File: src/rtl/mix_pkg.sv
// Shared mixer/CIC constants and the signed sample type used across the mixer path.
package mix_pkg;

  localparam int SAMPLE_W  = 16;
  localparam int CIC_N     = 3;
  localparam int CIC_RLOG2 = 4;
  localparam int CIC_GW    = SAMPLE_W + CIC_N * CIC_RLOG2;

  typedef logic signed [SAMPLE_W-1:0] sample_t;

endpackage

File: src/rtl/mix_cic_dec_if.sv
// Sample bus between the I/Q mixer, the CIC decimator and the phase/error stage.
interface mix_cic_dec_if;
  import mix_pkg::*;

  logic    IN_VALID;
  sample_t MIX1_DATI;
  sample_t MIX1_DATQ;
  sample_t MIX2_DATI;
  sample_t MIX2_DATQ;
  sample_t BB1_DATI;
  sample_t BB1_DATQ;
  sample_t BB2_DATI;
  sample_t BB2_DATQ;
  logic    OUT_VALID;

  modport master (
    output IN_VALID, MIX1_DATI, MIX1_DATQ, MIX2_DATI, MIX2_DATQ,
    input  BB1_DATI, BB1_DATQ, BB2_DATI, BB2_DATQ, OUT_VALID
  );

  modport slave (
    input  IN_VALID, MIX1_DATI, MIX1_DATQ, MIX2_DATI, MIX2_DATQ,
    output BB1_DATI, BB1_DATQ, BB2_DATI, BB2_DATQ, OUT_VALID
  );

endinterface

File: src/rtl/mix_cic_ch.sv
// One CIC channel: three wrapping integrators at input rate, three combs at the
// decimated rate, then round-half-up rescale by R^3 with a saturation guard.
module mix_cic_ch
  import mix_pkg::*;
#(
  parameter int DW    = SAMPLE_W,
  parameter int RLOG2 = CIC_RLOG2
) (
  input  logic                 clk,
  input  logic                 rst_n,
  input  logic                 clr,
  input  logic                 in_valid,
  input  logic signed [DW-1:0] x,
  input  logic [3:0]           en,
  output logic signed [DW-1:0] y
);

  localparam int SH = CIC_N * RLOG2;
  localparam int GW = DW + SH;
  localparam logic signed [GW:0] HALF = (GW+1)'(1) <<< (SH-1);
  localparam logic signed [GW:0] MAXV = (GW+1)'(2**(DW-1) - 1);
  localparam logic signed [GW:0] MINV = -MAXV - (GW+1)'(1);

  logic [GW-1:0] i1, i2, i3;
  logic [GW-1:0] c1, c2, c3;
  logic [GW-1:0] d1, d2, d3;
  logic signed [GW:0] rnd, shr;
  logic signed [DW-1:0] y_n;

  always_comb begin
    rnd = {c3[GW-1], c3} + HALF;
    shr = rnd >>> SH;
    y_n = shr[DW-1:0];
    if (shr > MAXV)      y_n = MAXV[DW-1:0];
    else if (shr < MINV) y_n = MINV[DW-1:0];
  end

  always_ff @(posedge clk or negedge rst_n) begin
    if (!rst_n) begin
      i1 <= '0; i2 <= '0; i3 <= '0;
      c1 <= '0; c2 <= '0; c3 <= '0;
      d1 <= '0; d2 <= '0; d3 <= '0;
      y  <= '0;
    end else if (clr) begin
      i1 <= '0; i2 <= '0; i3 <= '0;
      c1 <= '0; c2 <= '0; c3 <= '0;
      d1 <= '0; d2 <= '0; d3 <= '0;
      y  <= '0;
    end else begin
      if (in_valid) begin
        i1 <= i1 + {{SH{x[DW-1]}}, x};
        i2 <= i2 + i1;
        i3 <= i3 + i2;
      end
      // each comb fires once per output, one cycle after the previous one
      if (en[0]) begin c1 <= i3 - d1; d1 <= i3; end
      if (en[1]) begin c2 <= c1 - d2; d2 <= c1; end
      if (en[2]) begin c3 <= c2 - d3; d3 <= c2; end
      if (en[3]) y <= y_n;
    end
  end

endmodule

File: src/rtl/mix_cic_dec.sv
// Four-channel CIC decimator: shared decimation counter, strobe/comb-enable
// shift register and OUT_VALID; four identical mix_cic_ch datapaths.
module mix_cic_dec
  import mix_pkg::*;
#(
  parameter int DW    = SAMPLE_W,
  parameter int RLOG2 = CIC_RLOG2
) (
  input  logic                CLK,
  input  logic                RST_N,
  input  logic                CLR,
  mix_cic_dec_if.slave        bus
);

  logic [RLOG2-1:0] cnt;
  logic [3:0]       stb_sr;
  logic             out_valid;

  always_ff @(posedge CLK or negedge RST_N) begin
    if (!RST_N) begin
      cnt       <= '0;
      stb_sr    <= '0;
      out_valid <= 1'b0;
    end else if (CLR) begin
      cnt       <= '0;
      stb_sr    <= '0;
      out_valid <= 1'b0;
    end else begin
      if (bus.IN_VALID) cnt <= cnt + 1'b1;
      // bit 0 is the strobe S; bits 1..3 walk it through combs 2, 3 and the output
      stb_sr    <= {stb_sr[2:0], bus.IN_VALID && (cnt == '1)};
      out_valid <= stb_sr[3];
    end
  end

  assign bus.OUT_VALID = out_valid;

  mix_cic_ch #(.DW(DW), .RLOG2(RLOG2)) u_ch0 (
    .clk(CLK), .rst_n(RST_N), .clr(CLR), .in_valid(bus.IN_VALID),
    .x(bus.MIX1_DATI), .en(stb_sr), .y(bus.BB1_DATI)
  );

  mix_cic_ch #(.DW(DW), .RLOG2(RLOG2)) u_ch1 (
    .clk(CLK), .rst_n(RST_N), .clr(CLR), .in_valid(bus.IN_VALID),
    .x(bus.MIX1_DATQ), .en(stb_sr), .y(bus.BB1_DATQ)
  );

  mix_cic_ch #(.DW(DW), .RLOG2(RLOG2)) u_ch2 (
    .clk(CLK), .rst_n(RST_N), .clr(CLR), .in_valid(bus.IN_VALID),
    .x(bus.MIX2_DATI), .en(stb_sr), .y(bus.BB2_DATI)
  );

  mix_cic_ch #(.DW(DW), .RLOG2(RLOG2)) u_ch3 (
    .clk(CLK), .rst_n(RST_N), .clr(CLR), .in_valid(bus.IN_VALID),
    .x(bus.MIX2_DATQ), .en(stb_sr), .y(bus.BB2_DATQ)
  );

endmodule

File: src/flat_wrapper.sv
// flat-port wrapper written by rule: the top's interface ports become plain ports
module mix_cic_dec_flat import mix_pkg::*;
#(
  parameter int DW    = SAMPLE_W,
  parameter int RLOG2 = CIC_RLOG2
)
  (CLK, RST_N, CLR, bus_IN_VALID, bus_MIX1_DATI, bus_MIX1_DATQ, bus_MIX2_DATI, bus_MIX2_DATQ, bus_BB1_DATI, bus_BB1_DATQ, bus_BB2_DATI, bus_BB2_DATQ, bus_OUT_VALID);
  mix_cic_dec_if bus_i ();
  input  logic CLK;
  input  logic RST_N;
  input  logic CLR;
  input wire logic [$bits(bus_i.IN_VALID)-1:0] bus_IN_VALID;
  input wire logic [$bits(bus_i.MIX1_DATI)-1:0] bus_MIX1_DATI;
  input wire logic [$bits(bus_i.MIX1_DATQ)-1:0] bus_MIX1_DATQ;
  input wire logic [$bits(bus_i.MIX2_DATI)-1:0] bus_MIX2_DATI;
  input wire logic [$bits(bus_i.MIX2_DATQ)-1:0] bus_MIX2_DATQ;
  output wire logic [$bits(bus_i.BB1_DATI)-1:0] bus_BB1_DATI;
  output wire logic [$bits(bus_i.BB1_DATQ)-1:0] bus_BB1_DATQ;
  output wire logic [$bits(bus_i.BB2_DATI)-1:0] bus_BB2_DATI;
  output wire logic [$bits(bus_i.BB2_DATQ)-1:0] bus_BB2_DATQ;
  output wire logic [$bits(bus_i.OUT_VALID)-1:0] bus_OUT_VALID;
  assign bus_i.IN_VALID = bus_IN_VALID;
  assign bus_i.MIX1_DATI = bus_MIX1_DATI;
  assign bus_i.MIX1_DATQ = bus_MIX1_DATQ;
  assign bus_i.MIX2_DATI = bus_MIX2_DATI;
  assign bus_i.MIX2_DATQ = bus_MIX2_DATQ;
  assign bus_BB1_DATI = bus_i.BB1_DATI;
  assign bus_BB1_DATQ = bus_i.BB1_DATQ;
  assign bus_BB2_DATI = bus_i.BB2_DATI;
  assign bus_BB2_DATQ = bus_i.BB2_DATQ;
  assign bus_OUT_VALID = bus_i.OUT_VALID;
  mix_cic_dec #(.DW(DW), .RLOG2(RLOG2)) u_core (.CLK(CLK), .RST_N(RST_N), .CLR(CLR), .bus(bus_i));
endmodule
File: config.mk
export PLATFORM = ihp-sg13g2
export DESIGN_NAME = mix_cic_dec_flat
export DESIGN_NICKNAME = d
export VERILOG_FILES = /design/src/rtl/mix_pkg.sv /design/src/rtl/mix_cic_dec_if.sv /design/src/rtl/mix_cic_ch.sv /design/src/rtl/mix_cic_dec.sv /design/src/flat_wrapper.sv
export SDC_FILE = /design/constraint.sdc
export NUM_CORES = 2
export LEC_CHECK = 0
export ABC_AREA = 0
export BUFFER_PORTS_ARGS = -buffer_cell sg13g2_buf_2
export CAP_MARGIN = 15
export CORE_UTILIZATION = 42
export CTS_CLUSTER_SIZE = 4
export DETAILED_ROUTE_END_ITERATION = 16
export PLACE_DENSITY = 0.71
export SYNTH_ARGS = -nofsm -noshare
export SYNTH_HDL_FRONTEND = slang
export SYNTH_HIERARCHICAL = 1
export SYNTH_SLANG_ARGS = --single-unit
File: constraint.sdc
create_clock -name CLK -period 2.55 [get_ports CLK]
set_input_delay 0.51 -clock CLK [delete_from_list [all_inputs] [get_ports CLK]]
set_output_delay 0.51 -clock CLK [all_outputs]
set_load 0.05 [all_outputs]
File: ihp-sg13g2_excerpts/config.mk
# Some lines of ihp-sg13g2/config.mk
# A value set with ?= is a default, which the design's own settings replace.
export DONT_USE_CELLS += \
sg13g2_lgcp_1 \
sg13g2_sighold \
sg13g2_slgcp_1 \
sg13g2_dfrbp_2
export IO_PLACER_V ?= Metal2
export IO_PLACER_H ?= Metal3
export MIN_ROUTING_LAYER    ?= Metal2
export MAX_ROUTING_LAYER    ?= Metal5
File: ihp-sg13g2_excerpts/tech.lef
# Some lines of ihp-sg13g2/lef/sg13g2_tech.lef
LAYER Metal2
  TYPE ROUTING ;
  DIRECTION VERTICAL ;
  PITCH 0.48 ;
  WIDTH 0.20 ;
END Metal2
LAYER Metal3
  TYPE ROUTING ;
  DIRECTION HORIZONTAL ;
  PITCH 0.42 ;
  WIDTH 0.20 ;
END Metal3
LAYER Metal4
  TYPE ROUTING ;
  DIRECTION VERTICAL ;
  PITCH 0.48 ;
  WIDTH 0.20 ;
END Metal4
LAYER Metal5
  TYPE ROUTING ;
  DIRECTION HORIZONTAL ;
  PITCH 0.42 ;
  WIDTH 0.20 ;
END Metal5
# Some lines of ihp-sg13g2/lef/sg13g2_stdcell.lef
SITE CoreSite
  CLASS CORE ;
  SIZE 0.48 BY 3.78 ;
END CoreSite
File: ihp-sg13g2_excerpts/setRC.tcl
# Some lines of ihp-sg13g2/setRC.tcl
# kohm/um and pF/um, for estimates until the routed wires are extracted.
set_layer_rc -layer Metal2 -resistance 2.53519E-03 -capacitance 1.69121E-04
set_layer_rc -layer Metal3 -resistance 1.54329E-03 -capacitance 1.82832E-04
set_layer_rc -layer Metal4 -resistance 6.31424E-04 -capacitance 1.66454E-04
set_layer_rc -layer Metal5 -resistance 6.84051E-04 -capacitance 8.57431E-05
set_wire_rc -signal -resistance 2.07259E-03 -capacitance 1.73072E-04
set_wire_rc -clock -resistance 2.48603E-03 -capacitance 1.44812E-04
File: ihp-sg13g2_excerpts/cells.lib
/* Parts of the Liberty data used for synthesis and timing (excerpt, values as in the source). It
   holds, for a selection of cell families, the type with the most total area after synthesis. It
   also covers part of the worst setup path after synthesis. Some of that path's arcs have their
   delay table, with only the index points near the path's slews and loads. Where several tables fit
   an arc's edges, the slowest sets its delay; tables that set no delay on this path are left out.
   The other tables are samples, cut to their first index points. Everything else is left out. */
/* ihp-sg13g2/lib/sg13g2_stdcell_typ_1p20V_25C.lib */
library (sg13g2_stdcell_typ_1p20V_25C) {
  delay_model : table_lookup;
  capacitive_load_unit (1,pf);
  leakage_power_unit : "1pW";
  time_unit : "1ns";
  voltage_unit : "1V";
  nom_temperature : 25;
  nom_voltage : 1.2;
  operating_conditions (sg13g2_stdcell_typ_1p20V_25C) {
    process : 1;
    temperature : 25;
    voltage : 1.2;
  }
  power_lut_template (POWER_7x7ds1) {
    variable_1 : input_transition_time;
    variable_2 : total_output_net_capacitance;
  }
  lu_table_template (TIMING_DELAY_7x7ds1) {
    variable_1 : input_net_transition;
    variable_2 : total_output_net_capacitance;
  }
  power_lut_template (passive_POWER_7x1ds1) {
    variable_1 : input_transition_time;
  }
  cell (sg13g2_a221oi_1) {
    area : 14.5152;
    pin (Y) {
      direction : "output";
      function : "!((A1*A2)+(B1*B2)+C1)";
      timing () {
        related_pin : "B2";
        timing_sense : negative_unate;
        timing_type : combinational;
        when : "(A1 * !A2 * B1 * !C1)";
        cell_fall (TIMING_DELAY_7x7ds1) {
          index_1 ("0.0186, 0.0966, 0.174");
          index_2 ("0.001, 0.0234");
          values ( \
            "0.0498867, 0.144557", \
            "0.0800068, 0.18212", \
            "0.100425, 0.214726" \
          );
        }
      }
    }
    pin (A1) {
      direction : "input";
      capacitance : 0.00296655;
      rise_capacitance : 0.00294125;
      fall_capacitance : 0.00299185;
    }
    pin (A2) {
      direction : "input";
      capacitance : 0.00300247;
      rise_capacitance : 0.00305076;
      fall_capacitance : 0.00295419;
    }
    pin (B1) {
      direction : "input";
      capacitance : 0.00292453;
      rise_capacitance : 0.00291621;
      fall_capacitance : 0.00293285;
    }
    pin (B2) {
      direction : "input";
      capacitance : 0.00302059;
      rise_capacitance : 0.00308525;
      fall_capacitance : 0.00295594;
    }
    pin (C1) {
      direction : "input";
      capacitance : 0.0028559;
      rise_capacitance : 0.00293337;
      fall_capacitance : 0.00277843;
    }
  }
  cell (sg13g2_buf_2) {
    area : 9.072;
    pin (X) {
      direction : "output";
      function : "A";
      timing () {
        related_pin : "A";
        timing_sense : positive_unate;
        timing_type : combinational;
        cell_fall (TIMING_DELAY_7x7ds1) {
          index_1 ("0.0186, 0.0966, 0.174");
          index_2 ("0.001, 0.0468, 0.078");
          values ( \
            "0.0610477, 0.122568, 0.157706", \
            "0.0973287, 0.160149, 0.195372", \
            "0.121182, 0.185907, 0.221283" \
          );
        }
      }
    }
    pin (A) {
      direction : "input";
      capacitance : 0.00261926;
      rise_capacitance : 0.002663;
      fall_capacitance : 0.00257552;
    }
  }
  cell (sg13g2_dfrbpq_1) {
    area : 48.9888;
    cell_leakage_power : 510.516;
    pin (Q) {
      direction : "output";
      function : "IQ";
    }
    pin (CLK) {
      direction : "input";
      capacitance : 0.00276968;
      rise_capacitance : 0.00296935;
      fall_capacitance : 0.00253673;
      internal_power () {
        rise_power (passive_POWER_7x1ds1) {
          index_1 ("0.0186, 0.0966");
          values ( \
            "0.0110468, 0.0106605" \
          );
        }
      }
    }
    pin (D) {
      direction : "input";
      capacitance : 0.00141962;
      rise_capacitance : 0.00140953;
      fall_capacitance : 0.00142972;
    }
    pin (RESET_B) {
      direction : "input";
      capacitance : 0.00508666;
      rise_capacitance : 0.00509659;
      fall_capacitance : 0.00507838;
    }
    ff (IQ,IQN) {
      clear : "RESET_B'";
      clocked_on : "CLK";
      next_state : "D";
    }
  }
  cell (sg13g2_mux2_1) {
    area : 18.144;
    pin (X) {
      direction : "output";
      function : "(!S*A0)+(S*A1)";
      timing () {
        related_pin : "S";
        timing_sense : negative_unate;
        timing_type : combinational;
        when : "(A0 * !A1)";
        cell_fall (TIMING_DELAY_7x7ds1) {
          index_1 ("0.0966, 0.174, 0.3294");
          index_2 ("0.001, 0.0234");
          values ( \
            "0.171992, 0.237997", \
            "0.193266, 0.259153", \
            "0.223782, 0.289763" \
          );
        }
      }
    }
    pin (A0) {
      direction : "input";
      capacitance : 0.00278055;
      rise_capacitance : 0.00282301;
      fall_capacitance : 0.00273808;
    }
    pin (A1) {
      direction : "input";
      capacitance : 0.00288461;
      rise_capacitance : 0.0029269;
      fall_capacitance : 0.00284232;
    }
    pin (S) {
      direction : "input";
      capacitance : 0.00505031;
      rise_capacitance : 0.00509659;
      fall_capacitance : 0.00500403;
    }
  }
  cell (sg13g2_nand2_1) {
    area : 7.2576;
    cell_leakage_power : 81.2456;
    pin (Y) {
      direction : "output";
      function : "!(A*B)";
    }
    pin (A) {
      direction : "input";
      capacitance : 0.00288593;
      rise_capacitance : 0.00292764;
      fall_capacitance : 0.00284422;
    }
    pin (B) {
      direction : "input";
      capacitance : 0.00297812;
      rise_capacitance : 0.00309603;
      fall_capacitance : 0.0028602;
    }
  }
  cell (sg13g2_nand3_1) {
    area : 9.072;
    pin (Y) {
      direction : "output";
      function : "!(A*B*C)";
      timing () {
        related_pin : "B";
        timing_sense : negative_unate;
        timing_type : combinational;
        cell_fall (TIMING_DELAY_7x7ds1) {
          index_1 ("0.0186, 0.0966");
          index_2 ("0.001, 0.0234");
          values ( \
            "0.0533148, 0.188643", \
            "0.0793009, 0.223065" \
          );
        }
      }
    }
    pin (A) {
      direction : "input";
      capacitance : 0.00287977;
      rise_capacitance : 0.00291574;
      fall_capacitance : 0.0028438;
    }
    pin (B) {
      direction : "input";
      capacitance : 0.00300949;
      rise_capacitance : 0.00311491;
      fall_capacitance : 0.00290407;
    }
    pin (C) {
      direction : "input";
      capacitance : 0.00297917;
      rise_capacitance : 0.00310025;
      fall_capacitance : 0.00285809;
    }
  }
  cell (sg13g2_nor2_1) {
    area : 7.2576;
    cell_leakage_power : 82.9235;
    pin (Y) {
      direction : "output";
      function : "!(A+B)";
    }
    pin (A) {
      direction : "input";
      capacitance : 0.00304068;
      rise_capacitance : 0.00301218;
      fall_capacitance : 0.00306918;
    }
    pin (B) {
      direction : "input";
      capacitance : 0.00291906;
      rise_capacitance : 0.00299277;
      fall_capacitance : 0.00284534;
    }
  }
  cell (sg13g2_or3_1) {
    area : 12.7008;
    pin (X) {
      direction : "output";
      function : "(A+B+C)";
      timing () {
        related_pin : "B";
        timing_sense : positive_unate;
        timing_type : combinational;
        cell_fall (TIMING_DELAY_7x7ds1) {
          index_1 ("0.0186, 0.0966, 0.174");
          index_2 ("0.001, 0.0234");
          values ( \
            "0.128107, 0.203094", \
            "0.156272, 0.231527", \
            "0.177169, 0.254006" \
          );
        }
      }
    }
    pin (A) {
      direction : "input";
      capacitance : 0.00259423;
      rise_capacitance : 0.00260481;
      fall_capacitance : 0.00258366;
    }
    pin (B) {
      direction : "input";
      capacitance : 0.00252763;
      rise_capacitance : 0.00256438;
      fall_capacitance : 0.00249088;
    }
    pin (C) {
      direction : "input";
      capacitance : 0.00240308;
      rise_capacitance : 0.00249939;
      fall_capacitance : 0.00230678;
    }
  }
  cell (sg13g2_xnor2_1) {
    area : 14.5152;
    cell_leakage_power : 194.767;
    pin (Y) {
      direction : "output";
      function : "!(A^B)";
      internal_power () {
        related_pin : "B";
        rise_power (POWER_7x7ds1) {
          index_1 ("0.0186, 0.0966, 0.174");
          index_2 ("0.001, 0.0234, 0.039");
          values ( \
            "0.00795466, 0.0079216, 0.00774113", \
            "0.00761747, 0.00777512, 0.00773681", \
            "0.00762305, 0.00778906, 0.00773407" \
          );
        }
      }
    }
    pin (A) {
      direction : "input";
      capacitance : 0.00562179;
      rise_capacitance : 0.00565498;
      fall_capacitance : 0.0055886;
    }
    pin (B) {
      direction : "input";
      capacitance : 0.00508831;
      rise_capacitance : 0.00510961;
      fall_capacitance : 0.00506701;
    }
  }
}
-- Word-level counts from Yosys, hierarchy flattened
Index checks and enable logic that the tools add are counted.
- add/sub/neg operators: 29
- $mul: 0
- div/mod/pow operators: 0
- magnitude comparators: 8
- equal/unequal tests: 1
- shifts and indexed selects: 0
- multiplexer cells: 92
- bitwise gates (word level): 0
- reduce and logical (&&, ||, !) cells: 6
- operators with widths (kind ; number):
    28-bit 2-to-1 mux ; 72
    28-bit adder ; 12
    28-bit subtractor ; 12
    16-bit 2-to-1 mux ; 16
    28-bit by 13-bit adder with 29-bit output (second input constant) ; 4
    17-bit by 16-bit greater-than comparator with 1-bit output (second input constant) ; 4
    17-bit by 16-bit less-than comparator with 1-bit output (second input constant) ; 4
    4-bit 2-to-1 mux ; 3
    2-bit nonzero test ; 5
    4-bit by 1-bit adder with 4-bit output (second input constant) ; 1
    4-bit == test (second input constant) ; 1
    1-bit logical AND ; 1
    1-bit 2-to-1 mux ; 1
- flip-flop bits (word level): 1081
- latch bits: 0
- RAM bits: 0
- memory bits (read-only): 0
- input bits: 68
- word-level logic and storage cells: 179
- memories kept: 0

-- Longest topological paths before layout
- depth in word-level cells: 6
- mapped depth: 19

-- Hierarchy
The synthesis kept the hierarchy.
- by module, submodules not included (module ; times used ; cells an instance ; area an instance (µm²)):
    mix_cic_ch at u_core.u_ch0 ... ; 3 ; 2587 ; 34249.4
    mix_cic_ch at u_core.u_ch3 ; 1 ; 2429 ; 32897.9
    mix_cic_dec ; 1 ; 27 ; 615.1

-- Least setup slack after synthesis
Ideal clock, no wire load.
- path type: input to register
- start: in bus_MIX2_DATQ[0]
- end: reg u_core.u_ch3.i1[22]
- arrival: 2430 ps
- data required time: 2428 ps
- path slack: -2 ps
- stages: 17
- path buffers: 1
- cell sequence: a21o_1 a221oi_1 or3_1 a22oi_1 or3_1 nand3_1 a22oi_1 o21ai_1 a221oi_1 o21ai_1 buf_2 nor2_1 nand2_1 a22oi_1 mux2_1 xor2_1 nor2_1
- longest elaborated chain between the ends: 3
- ends and longest elaborated chain (item ; line ; source):
    from (decl) ; flat_wrapper.sv:16 ; input wire logic [$bits(bus_i.MIX2_DATQ)-1:0] bus_MIX2_DATQ;
    28-bit adder ; mix_cic_ch.sv:51 ; i1 <= i1 + {{SH{x[DW-1]}}, x};
    28-bit 2-to-1 mux ; mix_cic_ch.sv:50 ; if (in_valid) begin
    28-bit 2-to-1 mux ; mix_cic_ch.sv:44 ; end else if (clr) begin
    to (signal assigned) ; mix_cic_ch.sv:51 ;
    to (decl) ; mix_cic_ch.sv:24 ; logic [GW-1:0] i1, i2, i3;
Every way passes these cells. The select of a mux whose other input is x is not followed.
A chain may end at the register's enable or synchronous reset.

-- Worst setup path in the final report
- start: reg u_core.u_ch3.i2[4]
- end: reg u_core.u_ch3.i3[27]
- longest elaborated chain between the ends: 3
- ends and longest elaborated chain (item ; line ; source):
    from (decl) ; mix_cic_ch.sv:24 ;
    from (signal assigned) ; mix_cic_ch.sv:52 ; i2 <= i2 + i1;
    28-bit adder ; mix_cic_ch.sv:53 ; i3 <= i3 + i2;
    28-bit 2-to-1 mux ; mix_cic_ch.sv:50 ;
    28-bit 2-to-1 mux ; mix_cic_ch.sv:44 ;
    to (signal assigned) ; mix_cic_ch.sv:53 ;
    to (decl) ; mix_cic_ch.sv:24 ;
Every way passes these cells. The select of a mux whose other input is x is not followed.

-- Use of the excerpt's cells after synthesis
- cells by type (cell ; number ; area (µm²)):
    dfrbpq_1 ; 1037 ; 50801.4
    xnor2_1 ; 719 ; 10436.4
    nand2_1 ; 1418 ; 10291.3
    nor2_1 ; 1259 ; 9137.3
    nand3_1 ; 286 ; 2594.6
    a221oi_1 ; 160 ; 2322.4
    buf_2 ; 148 ; 1342.7
    mux2_1 ; 61 ; 1106.8
    or3_1 ; 34 ; 431.8
    types not in the excerpt (29) ; 5095 ; 47796.7
    total ; 10217 ; 136261.4

-- Worst setup path after synthesis, arc by arc
Ideal clock, no wire load.
- path type: input to register
- arrival at the input port: 0.5100 ns
- arcs (cell ; arc ; edge in and out ; input transition (ns) ; fanout ; output load (pF) ; cell delay (ns) ; output arrival (ns)):
    a21o_1 ; A1 -> X ; rise -> rise ; 0.0000 ; 2 ; 0.0062 ; 0.0886 ; 0.5986
    a221oi_1 ; B2 -> Y ; rise -> fall ; 0.0408 ; 2 ; 0.0053 ; 0.0772 ; 0.6758
    or3_1 ; B -> X ; fall -> fall ; 0.0854 ; 2 ; 0.0055 ; 0.1674 ; 0.8432
    a22oi_1 ; A2 -> Y ; fall -> rise ; 0.0420 ; 2 ; 0.0056 ; 0.0972 ; 0.9404
    or3_1 ; B -> X ; rise -> rise ; 0.0903 ; 2 ; 0.0062 ; 0.1133 ; 1.0538
    nand3_1 ; B -> Y ; rise -> fall ; 0.0387 ; 2 ; 0.0059 ; 0.0901 ; 1.1439
    a22oi_1 ; A2 -> Y ; fall -> rise ; 0.0817 ; 2 ; 0.0065 ; 0.1186 ; 1.2625
    o21ai_1 ; A2 -> Y ; rise -> fall ; 0.0968 ; 3 ; 0.0088 ; 0.0997 ; 1.3622
    a221oi_1 ; B2 -> Y ; fall -> rise ; 0.0778 ; 2 ; 0.0065 ; 0.1784 ; 1.5406
    o21ai_1 ; A2 -> Y ; rise -> fall ; 0.1517 ; 1 ; 0.0026 ; 0.0799 ; 1.6205
    buf_2 ; A -> X ; fall -> fall ; 0.0430 ; 6 ; 0.0197 ; 0.0976 ; 1.7182
    nor2_1 ; A -> Y ; fall -> rise ; 0.0434 ; 3 ; 0.0096 ; 0.1009 ; 1.8190
    nand2_1 ; B -> Y ; rise -> fall ; 0.1065 ; 4 ; 0.0144 ; 0.1258 ; 1.9448
    a22oi_1 ; B1 -> Y ; fall -> rise ; 0.1080 ; 2 ; 0.0102 ; 0.1480 ; 2.0928
    mux2_1 ; S -> X ; rise -> fall ; 0.1331 ; 1 ; 0.0050 ; 0.1940 ; 2.2868
    xor2_1 ; B -> X ; fall -> fall ; 0.0418 ; 1 ; 0.0028 ; 0.0953 ; 2.3821
    nor2_1 ; B -> Y ; fall -> rise ; 0.0514 ; 1 ; 0.0014 ; 0.0476 ; 2.4297
- arrival: 2.4297 ns
- data required time: 2.4278 ns
- path slack: -0.0019 ns

==> flow_summary.rst <==
.. list-table::
   :header-rows: 1

   * - Metric
     - Value
   * - Chain of cells forming the critical path
     - a22oi_1 > nand2_1 > a221oi_1 > o21ai_1 > buf_1 > a221oi_1 > a221oi_1 > a221oi_1 > buf_2 > o21ai_1 > a21o_1 > a21o_1 > a21oi_2 > a21oi_2 > mux2_1 > nand3_1 > xnor2_1 > nor2_1
   * - Post-detailed-route via-to-cell ratio
     - ~6.3
   * - Number of register bits inferred by synthesis
     - ~1,000
   * - Worst-path maximum fanout
     - 3
   * - Post-synthesis cell area
     - between 100,000 and 150,000 sq um
   * - Clock buffers created by TritonCTS
     - between 300 and 400
   * - RSZ-0062 raised after global routing
     - yes
   * - Setup Crit Path Kind
     - reg -> reg
   * - Area of the multi-input gates
     - between 70,000 and 80,000 sq um
   * - Number of cells on the worst reg-to-reg path
     - 18
   * - Overall die height
     - 604.6 microns
   * - Most instantiated cells after synthesis
     - 1,418 x nand2_1, 1,259 x nor2_1, 1,037 x dfrbpq_1
   * - Violations in the final reports
     - max-fanout violations, negative setup slack
   * - Post-route worst hold slack
     - approximately 280 ps
   * - Cell type contributing the most total cell area after synthesis
     - dfrbpq_1
   * - Final Net Count
     - 10,870
   * - Buffer and inverter count on the worst path
     - 2
   * - Worst vdd rail ir drop
     - 10,920 uV
   * - Kind of start point of the critical path
     - flop
   * - Final HPWL DP
     - roughly 190,000 microns
   * - Total Wirelength
     - approximately 250,000 microns
   * - Element type at the critical path end
     - flop
   * - Total of fill cells in the finished design
     - 18,630
   * - Global-route usage over all layers
     - under 10%
   * - Weighted congestion at the end of routability-driven global placement
     - 0.4647
   * - # diodes
     - 0
   * - Utilization after layout
     - a little under half
   * - Post-route worst setup slack
     - -94.57 ps
   * - Share of layout cells above drive strength 1
     - ~8%
   * - Synth top area cells
     - dfrbpq_1 37%, xnor2_1 7.7%, nand2_1 7.6%
   * - CP max stage cell
     - a221oi_1
   * - Worst slew pin tran
     - 462.7 ps
   * - Total power consumption of the routed design
     - around 55,000 uW
   * - Total count of max-transition violations in the final report
     - 0
   * - Maximum frequency from static timing analysis
     - 378.1 MHz
   * - Cell at the root of the clock tree
     - buf_16
   * - Post-route DRC
     - 0
   * - Delay of the slowest cell on the worst path
     - between 200 and 250 ps
   * - Total power density per cell area
     - 359.6 nW/um^2
   * - Proportion of netlist area held by the largest area contributor
     - a little under two fifths
   * - # setup viols final
     - 14
   * - Number of max-fanout violations in the final report
     - 1
   * - Number of optimization iterations in the first detailed-route pass
     - 7
   * - Cell seen most often among critical-path stages
     - a221oi_1
   * - Port bufs
     - about 130
   * - Ys Warns
     - 8
   * - Wire length of the first global-routing pass
     - about 400,000 microns
   * - Type of the worst min-delay path
     - reg -> reg
   * - Number of global-route vias before repair
     - approximately 64,000
   * - Register clock-pin slew on the reported worst setup and hold paths
     - approximately 20 ps
   * - Cell count of the worst hold path
     - 2
   * - Total congestion overflow
     - 0
   * - Area taken by flip-flops and latches
     - ~51,000 sq um
   * - Pleak
     - roughly 12 uW
   * - Initial DRC count
     - between 3,000 and 4,000
   * - Level count of the clock H-tree
     - 6
   * - Most common cell in the synthesized netlist
     - nand2_1
   * - Worst max-slew margin expressed relative to the limit
     - 81.55%
   * - Run status
     - finished, violations left
   * - Pin count of the biggest net entering global routing
     - 17
   * - Remaining antenna violation count after routing
     - 0
   * - Die outline width
     - about 600 microns
   * - Clock tree from TritonCTS
     - built
   * - Number of max-cap violations
     - 0
   * - Core Box Area
     - between 300,000 and 400,000 sq um
   * - Crit path arrival time
     - roughly 3000 ps
   * - Minimum clock period after layout
     - 2645 ps
   * - Clk Latency, worst-skew pair
     - 450 ps
   * - Critical path required time
     - roughly 2900 ps
   * - Avg Cell Area, Syn
     - roughly 13 sq um
   * - Gate count after technology mapping
     - around 10,000
   * - Count of vias placed by the detailed router
     - a little under 70,000
   * - Starting density of the core
     - 42.22%
   * - Antenna violations before repair
     - 1
   * - Tapcells inserted
     - 0
   * - Critical path depth in cells
     - 18
   * - Kind of cell adding the most delay to the critical path
     - compound AO/OA/AOI/OAI gates
   * - Ratio of final minimum period to clock period
     - 103.7%
   * - Per-cell routed wire length
     - 23.27 microns
   * - Sequential element share of the synthesized area
     - 37.28%
   * - Layout-stage area growth over the synthesis result
     - 13.24%
   * - Number of sinks handled by clock tree synthesis
     - between 1,000 and 1,500
   * - Final number of hold-violating endpoints
     - 0
   * - Worst setup skew after layout
     - ~18 ps
   * - Prevailing post-synth register cell
     - dfrbpq_1
   * - Core Rows
     - 150
   * - Number of different library cells in the post-synthesis netlist
     - 38
   * - Total I/O pin count
     - about 130
   * - Die Outline Area
     - about 370,000 sq um
   * - Nets in the synthesized netlist
     - 10,290
   * - Buffers from clock root to sink, at most
     - 4
cell usage in the layout (no fill, tap or decap), drive strengths merged:
cell type	n
a21oi	1016
nand2	1421
nand4	86
nand3	286
nor2b	274
xor2	305
buf	1743
or2	110
a22oi	98
a21o	143
nand2b	394
inv	402
or4	17
nand3b	48
mux2	61
and3	68
nor3	227
and2	146
or3	37
o21ai	645
a221oi	160
and4	30
dfrbpq	1037
nor2	1266
nor4	75
xnor2	719
timing repair:
item | CTS | global route
setup buffers | 25 | 192
gates resized for setup | 10 | 196
pin swaps | 22 | 268
setup endpoints to repair | 15 | 136
hold buffers | 0 | 0
worst paths after layout:
| path | start | endpoint | slack, ps |
|---|---|---|---|
| max | u_core/u_ch3/i2[4] | u_core/u_ch3/i3[27] | -90 |
| min | u_core/cnt[2] | u_core/stb_sr[0] | 280 |
| max reg2reg | u_core/u_ch3/i2[4] | u_core/u_ch3/i3[27] | -90 |
| min reg2reg | u_core/cnt[2] | u_core/stb_sr[0] | 280 |
| max in group asynchronous | RST_N | u_core/u_ch2/c1[2] | 1320 |
| min in group asynchronous | RST_N | u_core/u_ch1/c2[3] | 400 |
cells by family (layout without fill, tap and decap cells):
logic type | count (synthesis) | in the layout | synth area share [%]
multiplexers | 61 | 61 | 0.8123
flip-flops | 1037 | 1037 | 37.28
buffers and inverters | 1548 | 2145 | 8.660
AND/OR/NAND/NOR | 4485 | 4485 | 27.36
XOR/XNOR | 1024 | 1024 | 10.91
AO/OA/AOI/OAI | 2062 | 2062 | 14.98
where the power goes:
part           switching [uW]  internal [uW]
clock                    7220          20100
combinational            2630           2040
sequential                612          22900
total                   10500          45000
stage by stage:
step	setup TNS (ps)	setup WS, ps	instance area [sq um]	std cells
final	-527.6	-94.57	154300	10810
after global routing	-7386	-278.1	154300	10810
after CTS	-60.13	-60.13	152000	10630
after detailed placement	-3223	-293.8	135700	10250
after global placement	-2781	-276.4	135700	10250
after floorplan	0	9.999	136300	10220
layer usage:
metal / wire, microns / part of all wire [%] / global-route usage, % / vias to the layer above
Metal4: 12420 / 4.9 / 0.3389 / 11
Metal1: - / - / - / 35430
Metal5: 31 / 0.012 / 0 / -
Metal3: 100300 / 40 / 12.47 / 2246
Metal2: 138900 / 55 / 21.90 / 30690
area by class of cell:
type / instances / area share, %
Multi-Input combinational cell: 7632 / 48.07
Clock buffer: 353 / 10.38
Sequential cell: 1037 / 32.98
Timing Repair Buffer: 1390 / 7.148
Clock inverter: 2 / 0.008231
Inverter: 400 / 1.425
tightest hold or removal path, delay by kind of cell, from the launching register on:
kind             cells  cell delay (ps)
DFF                  1              190
and+or+nand+nor      2               70
Note: power is estimated with default switching activity, not from simulation.
